$ cat config.mk
export PLATFORM = ihp-sg13g2
export DESIGN_NAME = codec_intf
export DESIGN_NICKNAME = d
export VERILOG_FILES = /design/src/rtl/eq_pkg.sv /design/src/rtl/codec_intf_i2s_shift.sv /design/src/rtl/codec_intf.sv
export SDC_FILE = /design/constraint.sdc
export NUM_CORES = 1
export LEC_CHECK = 0
export ABC_CLOCK_PERIOD_IN_PS = 2350
export BUFFER_PORTS_ARGS = -buffer_cell sg13g2_buf_2
export CORE_AREA = 22 22 175 178
export DETAILED_ROUTE_END_ITERATION = 6
export DIE_AREA = 0 0 197 200
export GPL_TIMING_DRIVEN = 1
export PLACE_DENSITY_LB_ADDON = 0.1
export SKIP_LAST_GASP = 1
export SYNTH_ARGS = -nofsm -noshare
export SYNTH_HDL_FRONTEND = slang
export SYNTH_SLANG_ARGS = --single-unit
export TNS_END_PERCENT = 50
$ cat constraint.sdc
create_clock -name clk -period 2.35 [get_ports clk]
set_input_delay 0.235 -clock clk [delete_from_list [all_inputs] [get_ports clk]]
set_output_delay 0.235 -clock clk [all_outputs]
set_load 0.02 [all_outputs]
$ cat src/rtl/eq_pkg.sv
// Shared constants for the CODEC I2S interface.
// Counter, sample and slot geometry used by codec_intf and i2s_shift.
package eq_pkg;

   localparam int CNT_W    = 11;
   localparam int SMP_W    = 16;
   localparam int SLOT_MSB = 1;
   localparam int SLOT_LSB = 16;

   localparam logic [CNT_W-1:0] FRAME_END = 11'h7FF;
   localparam logic [4:0]       RX_PHASE  = 5'h0F;
   localparam logic [4:0]       TX_PHASE  = 5'h1F;

   function automatic logic in_data(input logic [5:0] slot);
      return (slot >= 6'(SLOT_MSB)) && (slot <= 6'(SLOT_LSB));
   endfunction

endpackage

$ cat src/rtl/codec_intf_i2s_shift.sv
// One channel of the I2S datapath: rx deserializer plus tx shadow word.
// The tx bit is selected by index so timing decode stays in the top.
module i2s_shift
   import eq_pkg::*;
(
   input  logic             clk,
   input  logic             rst,
   input  logic             rx_en,
   input  logic             rx_bit,
   input  logic             load,
   input  logic [SMP_W-1:0] load_data,
   input  logic [3:0]       tx_idx,
   output logic [SMP_W-1:0] rx_data,
   output logic             tx_bit
);

   logic [SMP_W-1:0] shadow;

   always_ff @(posedge clk) begin
      if (rst) begin
         rx_data <= '0;
         shadow  <= '0;
      end else begin
         if (rx_en)
            rx_data <= {rx_data[SMP_W-2:0], rx_bit};
         if (load)
            shadow <= load_data;
      end
   end

   assign tx_bit = shadow[tx_idx];

endmodule

$ cat src/rtl/codec_intf.sv
// I2S CODEC interface: clock generation, frame timing, rx/tx per channel.
// Define CODEC_LOOPBACK_EN to reload the tx words from the rx words.
module codec_intf
   import eq_pkg::*;
(
   input  logic             clk,
   input  logic             rst,
   input  logic [SMP_W-1:0] lft_in,
   input  logic [SMP_W-1:0] rht_in,
   input  logic             SDout,
   output logic [SMP_W-1:0] lft_out,
   output logic [SMP_W-1:0] rht_out,
   output logic             valid,
   output logic             MCLK,
   output logic             SCLK,
   output logic             LRCLK,
   output logic             SDin,
   output logic             RSTn
);

   logic [CNT_W-1:0] cnt;
   logic [1:0]       frames;
   logic [1:0]       frames_nxt;
   logic [5:0]       slot;
   logic [5:0]       nxt_slot;
   logic [3:0]       tx_idx;
   logic             chan;
   logic             rx_fire;
   logic             tx_fire;
   logic             frame_end;
   logic [SMP_W-1:0] rx_l;
   logic [SMP_W-1:0] rx_r;
   logic [SMP_W-1:0] ld_l;
   logic [SMP_W-1:0] ld_r;
   logic             tx_l;
   logic             tx_r;

   assign chan      = cnt[10];
   assign slot      = {1'b0, cnt[9:5]};
   assign nxt_slot  = slot + 6'd1;
   assign tx_idx    = 4'(6'(SLOT_LSB) - nxt_slot);
   assign rx_fire   = (cnt[4:0] == RX_PHASE) && in_data(slot);
   assign tx_fire   = (cnt[4:0] == TX_PHASE);
   assign frame_end = (cnt == FRAME_END);
   assign frames_nxt = (frames == 2'd3) ? 2'd3 : frames + 2'd1;

`ifdef CODEC_LOOPBACK_EN
   assign ld_l = rx_l;
   assign ld_r = rx_r;
`else
   assign ld_l = lft_in;
   assign ld_r = rht_in;
`endif

   i2s_shift u_lft (
      .clk(clk), .rst(rst),
      .rx_en(rx_fire && !chan), .rx_bit(SDout),
      .load(frame_end), .load_data(ld_l),
      .tx_idx(tx_idx), .rx_data(rx_l), .tx_bit(tx_l)
   );

   i2s_shift u_rht (
      .clk(clk), .rst(rst),
      .rx_en(rx_fire && chan), .rx_bit(SDout),
      .load(frame_end), .load_data(ld_r),
      .tx_idx(tx_idx), .rx_data(rx_r), .tx_bit(tx_r)
   );

   always_ff @(posedge clk) begin
      if (rst) begin
         cnt     <= '0;
         frames  <= '0;
         lft_out <= '0;
         rht_out <= '0;
         valid   <= 1'b0;
         MCLK    <= 1'b0;
         SCLK    <= 1'b0;
         LRCLK   <= 1'b0;
         SDin    <= 1'b0;
         RSTn    <= 1'b0;
      end else begin
         cnt   <= cnt + CNT_W'(1);
         MCLK  <= cnt[1];
         SCLK  <= cnt[4];
         LRCLK <= cnt[10];
         valid <= 1'b0;
         if (tx_fire)
            SDin <= in_data(nxt_slot) ? (chan ? tx_r : tx_l) : 1'b0;
         if (frame_end) begin
            lft_out <= rx_l;
            rht_out <= rx_r;
            RSTn    <= 1'b1;
            // the frame that raises RSTn is not counted
            if (RSTn) begin
               frames <= frames_nxt;
               valid  <= frames_nxt[1];
            end
         end
      end
   end

endmodule

* Word-level counts from Yosys, hierarchy flattened
Index checks and enable logic that the tools add are counted.
Word-level totals: register bits 115, input port bits 35, output and inout bits 38, logic and storage cells 44
Operators by class: $add $sub $neg 4, magnitude comparators 5, equal/unequal tests 4, muxes and demuxes 7, bitwise operators 2, reduce and logical (&&, ||, !) cells 8
Operator list (number):
- adder 11 x 1 -> 11 bit, second input constant | 1
- == test 11 bit, second input constant | 1
- binary-select mux 1 bit (select 4 bit) | 2
- adder 5 x 1 -> 6 bit, second input constant | 1
- greater-or-equal comparator 6 x 1 -> 1 bit, second input constant | 1
- less-or-equal comparator 6 x 5 -> 1 bit, second input constant | 1
- == test 5 x 4 -> 1 bit, second input constant | 1
- == test 5 bit, second input constant | 1
- greater-or-equal comparator 5 x 1 -> 1 bit, second input constant | 1
- less-or-equal comparator 5 bit, second input constant | 1
- logical AND 1 bit | 5
- less-than comparator 4 x 5 -> 1 bit, second input constant | 1
- two-way mux 1 bit | 4
- subtractor 1 x 4 -> 4 bit, first input constant | 1
- OR reduction 3 bit | 1
- adder 2 x 1 -> 2 bit, second input constant | 1
- == test 2 bit, second input constant | 1
- two-way mux 2 bit | 1
- inverter 1 bit | 2
- AND reduction 2 bit | 1
- logical NOT 1 bit | 1

* Longest topological paths before layout
Gate-level depths: netlist (run 1).
word-level depth 6, mapped depth 9, depth with buffers taken out 5

* Hierarchy
From an unflattened synthesis (run 1), not the netlist that was laid out.
Unflattened totals: cell total of the unflattened synthesis 523, area, all modules 9872.2 um^2
Modules (own cells, without submodules):
- i2s_shift | instances 2, cells an instance 145, area an instance 2674.4 um^2, sequential area each 1567.6 um^2
- codec_intf | instances 1, cells an instance 233, area an instance 4523.3 um^2, sequential area each 2498.4 um^2

* Least setup slack after synthesis (run 1)
Ideal clock, no wire load.
path type register -> register, from register cnt[0], to register lft_out[10], setup time 0.132 ns, arrival 1.238 ns, data required time 2.218 ns, path slack 0.980 ns, stages on the path, launching flop included 10, buffers on the path 4, period minus slack after synthesis 1.370 ns, path through dfrbpq_1 and4_1 buf_8 nand4_1 nor4_2 buf_8 buf_16 buf_16 nand2b_1 a21oi_2
Between the ends: longest elaborated chain between the ends 1
Ends and longest elaborated chain:
- from (decl) | RTL line codec_intf.sv:21 | logic [CNT_W-1:0] cnt;
- from (signal assigned) | RTL line codec_intf.sv:82 | cnt <= cnt + CNT_W'(1);
- == test 11 bit | RTL line codec_intf.sv:44 | assign frame_end = (cnt == FRAME_END);
- to (signal assigned) | RTL line codec_intf.sv:90 | lft_out <= rx_l;
- to (decl) | RTL line codec_intf.sv:11 | output logic [SMP_W-1:0] lft_out,
Every way passes these cells. A chain may end at the register's enable or synchronous reset.

* Worst setup path in the final report (run 1)
from register cnt[0], to register u_rht.shadow[6]
Between the ends: longest elaborated chain between the ends 1
Ends and longest elaborated chain:
- == test 11 bit | RTL line codec_intf.sv:44
- to (signal assigned) | RTL line codec_intf_i2s_shift.sv:27 | shadow <= load_data;
- to (decl) | RTL line codec_intf_i2s_shift.sv:17 | logic [SMP_W-1:0] shadow;
Every way passes these cells.

==> impl_metrics.tcl, run 1 <==
set metrics [dict create \
    clock.fmax_mhz 521 \
    hold_end "u_lft.shadow[3]" \
    worst_pin_slew_ns 0.355 \
    worstSetupEndpointType "flip-flop" \
    rows 41 \
    critPathBufInv 3 \
    synth_warnings 1 \
    numClockSinks 115 \
    vias_per_cell 5.05 \
    rrSetupSlack_ns 0.43 \
    grt_pass1_wl_um 26800 \
    syn_area_um2 10400 \
    min-delay-start "lft_in[3]" \
    setup_slack_ns 0.430 \
    antenna_found_initial 0 \
    yosysTopAreaCell "dfrbpq_1" \
    path_clk_slew_ns 0.02 \
    ys_seq_area_share_pct 54.3 \
    n_antenna_cell 0 \
    drtIter0Drc 142 \
    reg2reg_from "cnt[0]" \
    synth_most_common_cell "dfrbpq_1" \
    cts_tree "built" \
    avgRoutedWirePerCell_um 22.3 \
    cts_buffers 49 \
    insertion_delay_ns 0.37 \
    first_pass_iters 4 \
    violations "fanout limit" \
    critical_path_required_ns 2.59 \
    boundaryPins 73 \
    grt_pass1_vias 4159 \
    synth_xor_area_share_pct 1.54 \
    finalPower_w 0.00556 \
    grt_util_all_layers_pct 5.97 \
    fin_skew_ns 0.00528 \
    worst_ep_arrival_time_ns 2.16 \
    hold_depth 3 \
    synthToLayoutAreaGrowth_pct 26.4 \
    yosys.area_share.simple_pct 18.9 \
    cp_cell_sequence "and4_1, nand4_1, nor4_2, buf_2, buf_8, buf_1, nand2b_1, a21oi_2" \
    syn_avg_cell_area_um2 21.3 \
    gp_congestion 0.519 \
    ys_types 30 \
    cts_resized 0 \
    start_util_pct 43.8 \
    finalWirelength_um 16700 \
    grt-ovfl-total 0 \
    status "complete, but fails checks" \
    cts-htree-levels 5 \
    startpoint_type "flip-flop" \
    p_per_area_nw_per_um2 424 \
    grt_max_degree 17 \
    synth_ff_type "dfrbpq_1" \
    r2r_end "u_rht.shadow[6]" \
    critPathMaxFanout 8 \
    finalSetupTns_ns 0 \
    synthMuxAreaShare_pct 8.69 \
    rsz0062_at_grt "false" \
    synth_compound_area_share_pct 9.60 \
    hold_viol_final 0 \
    cts_setup_buffers 0 \
    antenna_left 0 \
    tap_cells 0 \
    cp_slowest_stage_delay_ns 0.34 \
    vias 3778 \
    yosys-top-cells-count "dfrbpq_1, nand2b_1, a21oi_2, nand2_2, nor2b_1" \
    maxCapViolations 0 \
    p_leak_nw 737 \
    clockRootBuffer "buf_8" \
    ys_ff_latch 115 \
    layout_min_cycle_time_ns 1.92 \
    dp_slack_ns 0.416 \
    hold_class "input port to flip-flop" \
    period_share_pct 81.7 \
    cp_top_family "simple AND/OR/NAND/NOR gates" \
    drive_gt1_share_pct 32.5 \
    r2r_cells 8 \
    core_um2 23700 \
    drv_fanout 1 \
    die-area_um2 39400 \
    slew_headroom_pct 85.8 \
    synth.top_cell.area_share_pct 54.3 \
    clockBufferDepth 3 \
    synth_area_leaders "dfrbpq_1, a21oi_2, nand2_2" \
    die_h_um 200 \
    crit_slowest_cell "nor4_2" \
    setup-violations-final 0 \
    layout.nets 772 \
    drc_errors 0 \
    detailed_place_hpwl_um 12300 \
    port-buffer-count 72 \
    synth_comb_area_leader "simple AND/OR/NAND/NOR gates" \
    maxSlewViolCount 0 \
    critical_path_class "flip-flop to flip-flop" \
    die_x_um 197 \
    cts_hold_buf 0 \
    netlist_instances 488 \
    ir_drop_v 0.00881 \
]
[layout make-up]
type	count	area (um^2)
clock inverter	13	70.8
clock buffer	49	1500
sequential	115	5630
timing repair buffer	122	1040
multi-input combinational	330	4020
tie	115	835
inverter	4	21.8
fill	1292	10500
[layer usage]
layer / vias to the layer above / routed length (um) / GRT usage [%]
Metal5: - / 0 / 0
Metal4: 0 / 115 / 0
Metal3: 36 / 7530 / 9.60
Metal2: 1625 / 9040 / 14.9
Metal1: 2117 / - / -
[registers in the layout, summed over array words and instances, names as in the netlist, 2 cells and up]
signal         count
rht_out           16
u_lft.rx_data     16
u_rht.shadow      16
u_rht.rx_data     16
lft_out           16
cnt               11
u_lft.shadow      16
frames             2
[cell usage in the layout, fill, tap and decap left out, drive strengths merged, types with 7 or more instances in the layout]
cell type,synthesis,final
tiehi,1,115
mux4,7,7
nand2,68,68
buf,38,171
nor2b,36,36
dfrbpq,115,115
a21oi,66,66
nor2,16,16
nand2b,66,66
inv,4,17
mux2,35,35
[where the power goes]
group | total (W) | internal (W) | switching (W)
combinational | 0.0000766 | 0.0000218 | 0.0000548
sequential | 0.00266 | 0.00266 | 0.00000296
clock | 0.00282 | 0.00203 | 0.000794
total | 0.00556 | 0.00471 | 0.000852
[worst max path at each step]
stage	start	end	slack [ns]	depth (start not counted)
CTS	cnt[0]	u_rht.shadow[5]	0.39	8
finish	cnt[0]	u_rht.shadow[6]	0.43	8
global placement	cnt[0]	u_rht.shadow[8]	0.52	8
floorplan	cnt[0]	lft_out[10]	0.98	9
detailed placement	cnt[0]	u_rht.shadow[5]	0.42	8
global route	cnt[0]	u_rht.shadow[5]	0.21	8
[worst min-delay path: stages]
cell,delay [ns]
buf_2,0.06
nand2_2,0.03
a21oi_2,0.04
[through the flow]
stage	instances	hold slack, ns	utilization [%]	area, um^2
floorplan	602	0.273	-	11200
global placement	686	0.292	48.8	11500
detailed placement	686	0.296	48.8	11500
CTS	748	0.0144	55.4	13100
global route	748	0.00950	55.4	13100
finish	748	0.0367	55.4	13100
[logic make-up after synthesis]
| kind of cell | Yosys count |
|---|---|
| xor gates and xnor gates | 11 |
| DFF | 115 |
| and+or+nand+nor | 205 |
| muxes | 42 |
| buffers and inverters | 42 |
| AOI/OAI and AO/OA | 72 |
| other | 1 |
(Power assumes the default switching activity.)
==> run 2, diff against run 1 <==
ABC_AREA = 1   (was not set)
ABC_CLOCK_PERIOD_IN_PS = 2000   (was 2350)
CORE_AREA = 22 22 172 175   (was 22 22 175 178)
DIE_AREA = 0 0 194 197   (was 0 0 197 200)
clock period = 2 ns   (was 2.35 ns; I/O delays follow)
==> impl_metrics.tcl, run 2 <==
set metrics [dict create \
    slew_headroom_pct 85.1 \
    n_antenna_cell 0 \
    p_leak_nw 667 \
    hold_end "RSTn" \
    worst_pin_slew_ns 0.373 \
    finalWirelength_um 18000 \
    synth_warnings 1 \
    vias 4285 \
    cts_buffers 49 \
    hold_class "input port to flip-flop" \
    antenna_left 0 \
    drv_fanout 1 \
    hold_depth 2 \
    grt_max_degree 17 \
    critical_path_required_ns 2.24 \
    r2r_end "u_rht.shadow[9]" \
    worst_ep_arrival_time_ns 2.02 \
    worstSetupEndpointType "flip-flop" \
    netlist_instances 574 \
    ys_seq_area_share_pct 56.6 \
    numClockSinks 115 \
    dr_wl_metal3_um 7300 \
    yosys-top-cells-count "dfrbpq_1, nor2_1, inv_1, nor3_2, a21oi_1" \
    maxCapViolations 0 \
    insertion_delay_ns 0.37 \
    gp_congestion 0.490 \
    grt-ovfl-total 0 \
    drtIter0Drc 183 \
    rrSetupSlack_ns 0.22 \
    path_clk_slew_ns 0.02 \
    hold_viol_final 0 \
    startpoint_type "flip-flop" \
    synthToLayoutAreaGrowth_pct 32.4 \
    ys_types 24 \
    grt_pass1_wl_um 28300 \
    violations "fanout limit" \
    first_pass_iters 4 \
    syn_area_um2 9960 \
    die_x_um 194 \
    core_um2 22600 \
    critical_path_class "flip-flop to flip-flop" \
    die-area_um2 38200 \
    maxSlewViolCount 0 \
    detailed_place_hpwl_um 13600 \
    cp_slowest_stage_delay_ns 0.21 \
    die_h_um 197 \
    p_per_area_nw_per_um2 497 \
    tap_cells 0 \
    cts-htree-levels 5 \
    synth_area_leaders "dfrbpq_1, nor3_2, nor2_1" \
    syn_avg_cell_area_um2 17.3 \
    setup-violations-final 0 \
    grt_pass1_vias 4432 \
    start_util_pct 44.0 \
    placed_cell_area_um2 11400 \
    clockBufferDepth 3 \
    cts_resized 0 \
    r2r_cells 10 \
    layout_common_cells "dfrbpq_1, tiehi, nor2_1" \
    yosysTopAreaCell "dfrbpq_1" \
    avgRoutedWirePerCell_um 21.0 \
    clock.fmax_mhz 561 \
    ys_ff_latch 115 \
    n_fill_cell 1253 \
    drc_errors 0 \
    grt_util_all_layers_pct 6.51 \
    drive_gt1_share_pct 26.1 \
    status "complete, but fails checks" \
    min-delay-start "rst" \
    ir_drop_v 0.00678 \
    synth_ff_type "dfrbpq_1" \
    boundaryPins 73 \
    rows 40 \
    crit_slowest_cell "dfrbpq_1" \
    synth_most_common_cell "dfrbpq_1" \
    wl_metal4_um 98 \
    metal2Wirelength_um 10600 \
    port-buffer-count 72 \
    synth.top_cell.area_share_pct 56.6 \
    hold_ws_ns 0.0223 \
    antenna_found_initial 0 \
    critPathMaxFanout 8 \
    reg2reg_from "cnt[0]" \
    cts_tree "built" \
    layout.nets 881 \
    cp_cell_sequence "nand3_1, nor3_2, nand4_1, buf_2, nor3_2, nand2_2, buf_1, buf_1, nor2_1, nor3_1" \
    vias_per_cell 5.00 \
    final_cell_area_um2 13200 \
    fin_skew_ns 0.00510 \
    period_share_pct 89.1 \
    clockRootBuffer "buf_8" \
    layout_min_cycle_time_ns 1.78 \
]
[run 2: cell types whose count changed in the layout (fill, tap and decap cells not counted), moves of 23 or more]
cell      before  now
nand2_2       59    1
nor2b_1       36    4
nand2b_1      66    9
mux2_1        35    0
nor3_1         3   26
a21oi_2       59    0
nor2_1        16  111
nor3_2         0   51
nor2_2         0   40
o21ai_1        2   38
inv_1         17   64
a21oi_1        7   43
[run 2: per-stage QoR]
step                cells  total power (W)  setup slack (ns)  utilization (%)  setup TNS, ns
global placement      778          0.00324             0.290             50.4              0
global route          857          0.00674           -0.0243             58.2        -0.0257
floorplan             688          0.00320             0.621                -              0
finish                857          0.00655             0.219             58.2              0
detailed placement    778          0.00324             0.130             50.4              0
CTS                   844          0.00659             0.115             57.6              0
[run 2: area by class of cell]
class | instances | area (um^2) | share of cell area [%]
tie | 115 | 835 | 6.33
clock inverter | 13 | 70.8 | 0.537
inverter | 52 | 285 | 2.16
timing repair buffer | 146 | 1290 | 9.80
multi-input combinational | 367 | 3560 | 27.0
sequential | 115 | 5630 | 42.7
clock buffer | 49 | 1500 | 11.4
[run 2: worst max path at each step]
stage           start                to  cells after the start
2_1_floorplan  cnt[0]  u_rht.shadow[10]                      9
3_3_place_gp   cnt[0]       lft_out[15]                     10
3_5_place_dp   cnt[0]   u_rht.shadow[9]                      9
4_1_cts        cnt[0]       lft_out[11]                     10
5_1_grt        cnt[0]       lft_out[14]                     11
6_report       cnt[0]   u_rht.shadow[9]                     10
[run 2: kinds of logic (layout without fill, tap and decap cells)]
group | after synthesis | in the layout | synth area share [%]
other | 1 | 115 | 0.0729
AND/OR/NAND/NOR | 284 | 284 | 28.1
flip-flops | 115 | 115 | 56.6
AO/OA/AOI/OAI | 82 | 82 | 7.49
buffers and inverters | 91 | 260 | 7.58
XOR/XNOR | 1 | 1 | 0.146
[run 2: repair_timing]
action                     4_1_cts  5_1_grt
hold endpoints to repair         4        4
hold buffers                     4        4
setup buffers                    0        9
setup endpoints to repair        0       55
[run 2: per-layer routing]
layer	global-route usage, %	part of all wire, %	vias up
Metal1	-	-	2402
Metal4	0	0.54	0
Metal2	17.4	59	1854
Metal5	0	0	-
Metal3	9.47	41	29
[run 2: power by group]
| part | switching [W] | internal, W |
|---|---|---|
| logic | 0.0000713 | 0.0000364 |
| registers | 0.00000231 | 0.00312 |
| clock network | 0.000935 | 0.00239 |
[run 2: worst max-delay path, delay by kind of cell, from the launching register on]
family                 cells  cell delay, ns
buffers and inverters      3            0.46
DFF                        1            0.21
and+or+nand+nor            7            0.98
==> run 3, diff against run 2 <==
CORE_AREA = 22 22 206 209   (was 22 22 172 175)
DIE_AREA = 0 0 228 231   (was 0 0 194 197)
==> impl_metrics.tcl, run 3 (same netlist as run 2, synthesis figures left out) <==
set metrics [dict create \
    detailed_place_hpwl_um 15000 \
    start_util_pct 29.2 \
    layout.nets 869 \
    layout_min_cycle_time_ns 1.76 \
    first_pass_iters 5 \
    cts-htree-levels 5 \
    cts_buffers 49 \
    drive_gt1_share_pct 26.6 \
    drc_errors 0 \
    dp.cells 778 \
    synthToLayoutAreaGrowth_pct 31.2 \
    hold_class "input port to flip-flop" \
    period_share_pct 88.2 \
    setup_slack_ns 0.235 \
    die_x_um 228 \
    p_per_area_nw_per_um2 500 \
    finalSetupTns_ns 0 \
    vias 4249 \
    layout_common_cells "dfrbpq_1, tiehi, nor2_1" \
    core_um2 34100 \
    port-buffer-count 72 \
    critical_path_required_ns 2.23 \
    clockBufferDepth 3 \
    fin_cells 845 \
    grt_util_all_layers_pct 5.11 \
    wl_metal4_um 120 \
    boundaryPins 73 \
    startpoint_type "flip-flop" \
    die_h_um 231 \
    insertion_delay_ns 0.37 \
    critPathMaxFanout 8 \
    worstSetupEndpointType "flip-flop" \
    p_switching_w 0.000982 \
    vias_per_cell 5.03 \
    antenna_found_initial 0 \
    switching_share_pct 15.0 \
    violations "fanout limit" \
    rrSetupSlack_ns 0.24 \
    metal2Wirelength_um 10700 \
    antenna_left 0 \
    multi_input_area_um2 3560 \
    gp_congestion 0.494 \
    drv_fanout 1 \
    rsz0062_at_grt "false" \
    avgRoutedWirePerCell_um 22.9 \
    cts_tree "built" \
    grt_max_degree 17 \
    fin_skew_ns 0.00522 \
    drtIter0Drc 143 \
    power_frac_seq_pct 47.9 \
    grt-ovfl-total 0 \
    worst_pin_slew_ns 0.264 \
    finalPower_w 0.00653 \
    critical_path_class "flip-flop to flip-flop" \
    clkPwrFrac_pct 50.5 \
    p_leak_nw 1380 \
    regArea_um2 5630 \
    rows 49 \
    status "complete, but fails checks" \
    path_clk_slew_ns 0.02 \
    tap_cells 0 \
    die-area_um2 52700 \
    numClockSinks 115 \
    maxCapViolations 0 \
    finalWirelength_um 19400 \
    dp_slack_ns 0.211 \
    maxSlewViolCount 0 \
    hold_viol_final 0 \
    clockRootBuffer "buf_8" \
    grt_pass1_vias 4716 \
    ir_drop_v 0.00819 \
    cts_setup_buffers 0 \
    worst_ep_arrival_time_ns 2.00 \
    n_antenna_cell 0 \
    top_layer "Metal4" \
    dr_wl_metal3_um 8530 \
    n_fill_cell 2192 \
    final_util_pct 38.4 \
    setup-violations-final 0 \
    cellInternalPower_w 0.00554 \
    combPwrFrac_pct 1.6 \
    grt_pass1_wl_um 30900 \
    slew_headroom_pct 89.5 \
    clock.fmax_mhz 567 \
]
-- run 3: final timing paths --
path / startpoint / end / depth (start not counted)
worst max-delay path: cnt[0] / rht_out[13] / 9
worst max register to register: cnt[0] / rht_out[13] / 9
worst min-delay path: lft_in[12] / u_lft.shadow[12] / 3
worst min register to register: u_rht.rx_data[15] / u_rht.rx_data[15] / 2
-- run 3: critical path, cell delays in order, from the launching register on --
cell,delay (ns)
dfrbpq_1,0.20
nand3_1,0.18
nor3_2,0.18
nand4_1,0.25
nor3_2,0.15
nand2_2,0.15
buf_2,0.16
buf_1,0.21
nor2_2,0.11
nor3_2,0.05
-- run 3: through the flow --
step                hold slack (ns)  cell area (um^2)
floorplan                     0.260             10800
global placement              0.273             11400
detailed placement            0.282             11400
CTS                         0.00411             13000
global route               0.000470             13100
finish                       0.0241             13100
-- run 3: routing by layer --
metal	global-route usage, %	up-vias
Metal2	12.8	1863
Metal3	8.13	20
Metal1	-	2366
Metal5	0	-
Metal4	0	0
-- run 3: power by group through the flow --
stage / clock network (W) / registers [W] / logic, W
4_1_cts: 0.00336 / 0.00313 / 0.000101
3_3_place_gp: 0 / 0.00315 / 0.0000959
3_5_place_dp: 0 / 0.00315 / 0.0000962
2_1_floorplan: 0 / 0.00315 / 0.0000537
6_report: 0.00330 / 0.00313 / 0.000104
5_1_grt: 0.00349 / 0.00312 / 0.000119
-- run 3: repair_timing --
item / CTS / global route
hold buffers: 4 / 1
resized for setup: 0 / 0
endpoints found under the hold margin: 4 / 1
-- run 3: final cells by class --
class / instances / share of cell area (%)
tie cells: 115 / 6.39
multi-input cells: 367 / 27.3
clock inverters: 13 / 0.542
inverters: 52 / 2.18
clock buffers: 49 / 11.5
flip-flops and latches: 115 / 43.1
repair buffers: 134 / 8.99
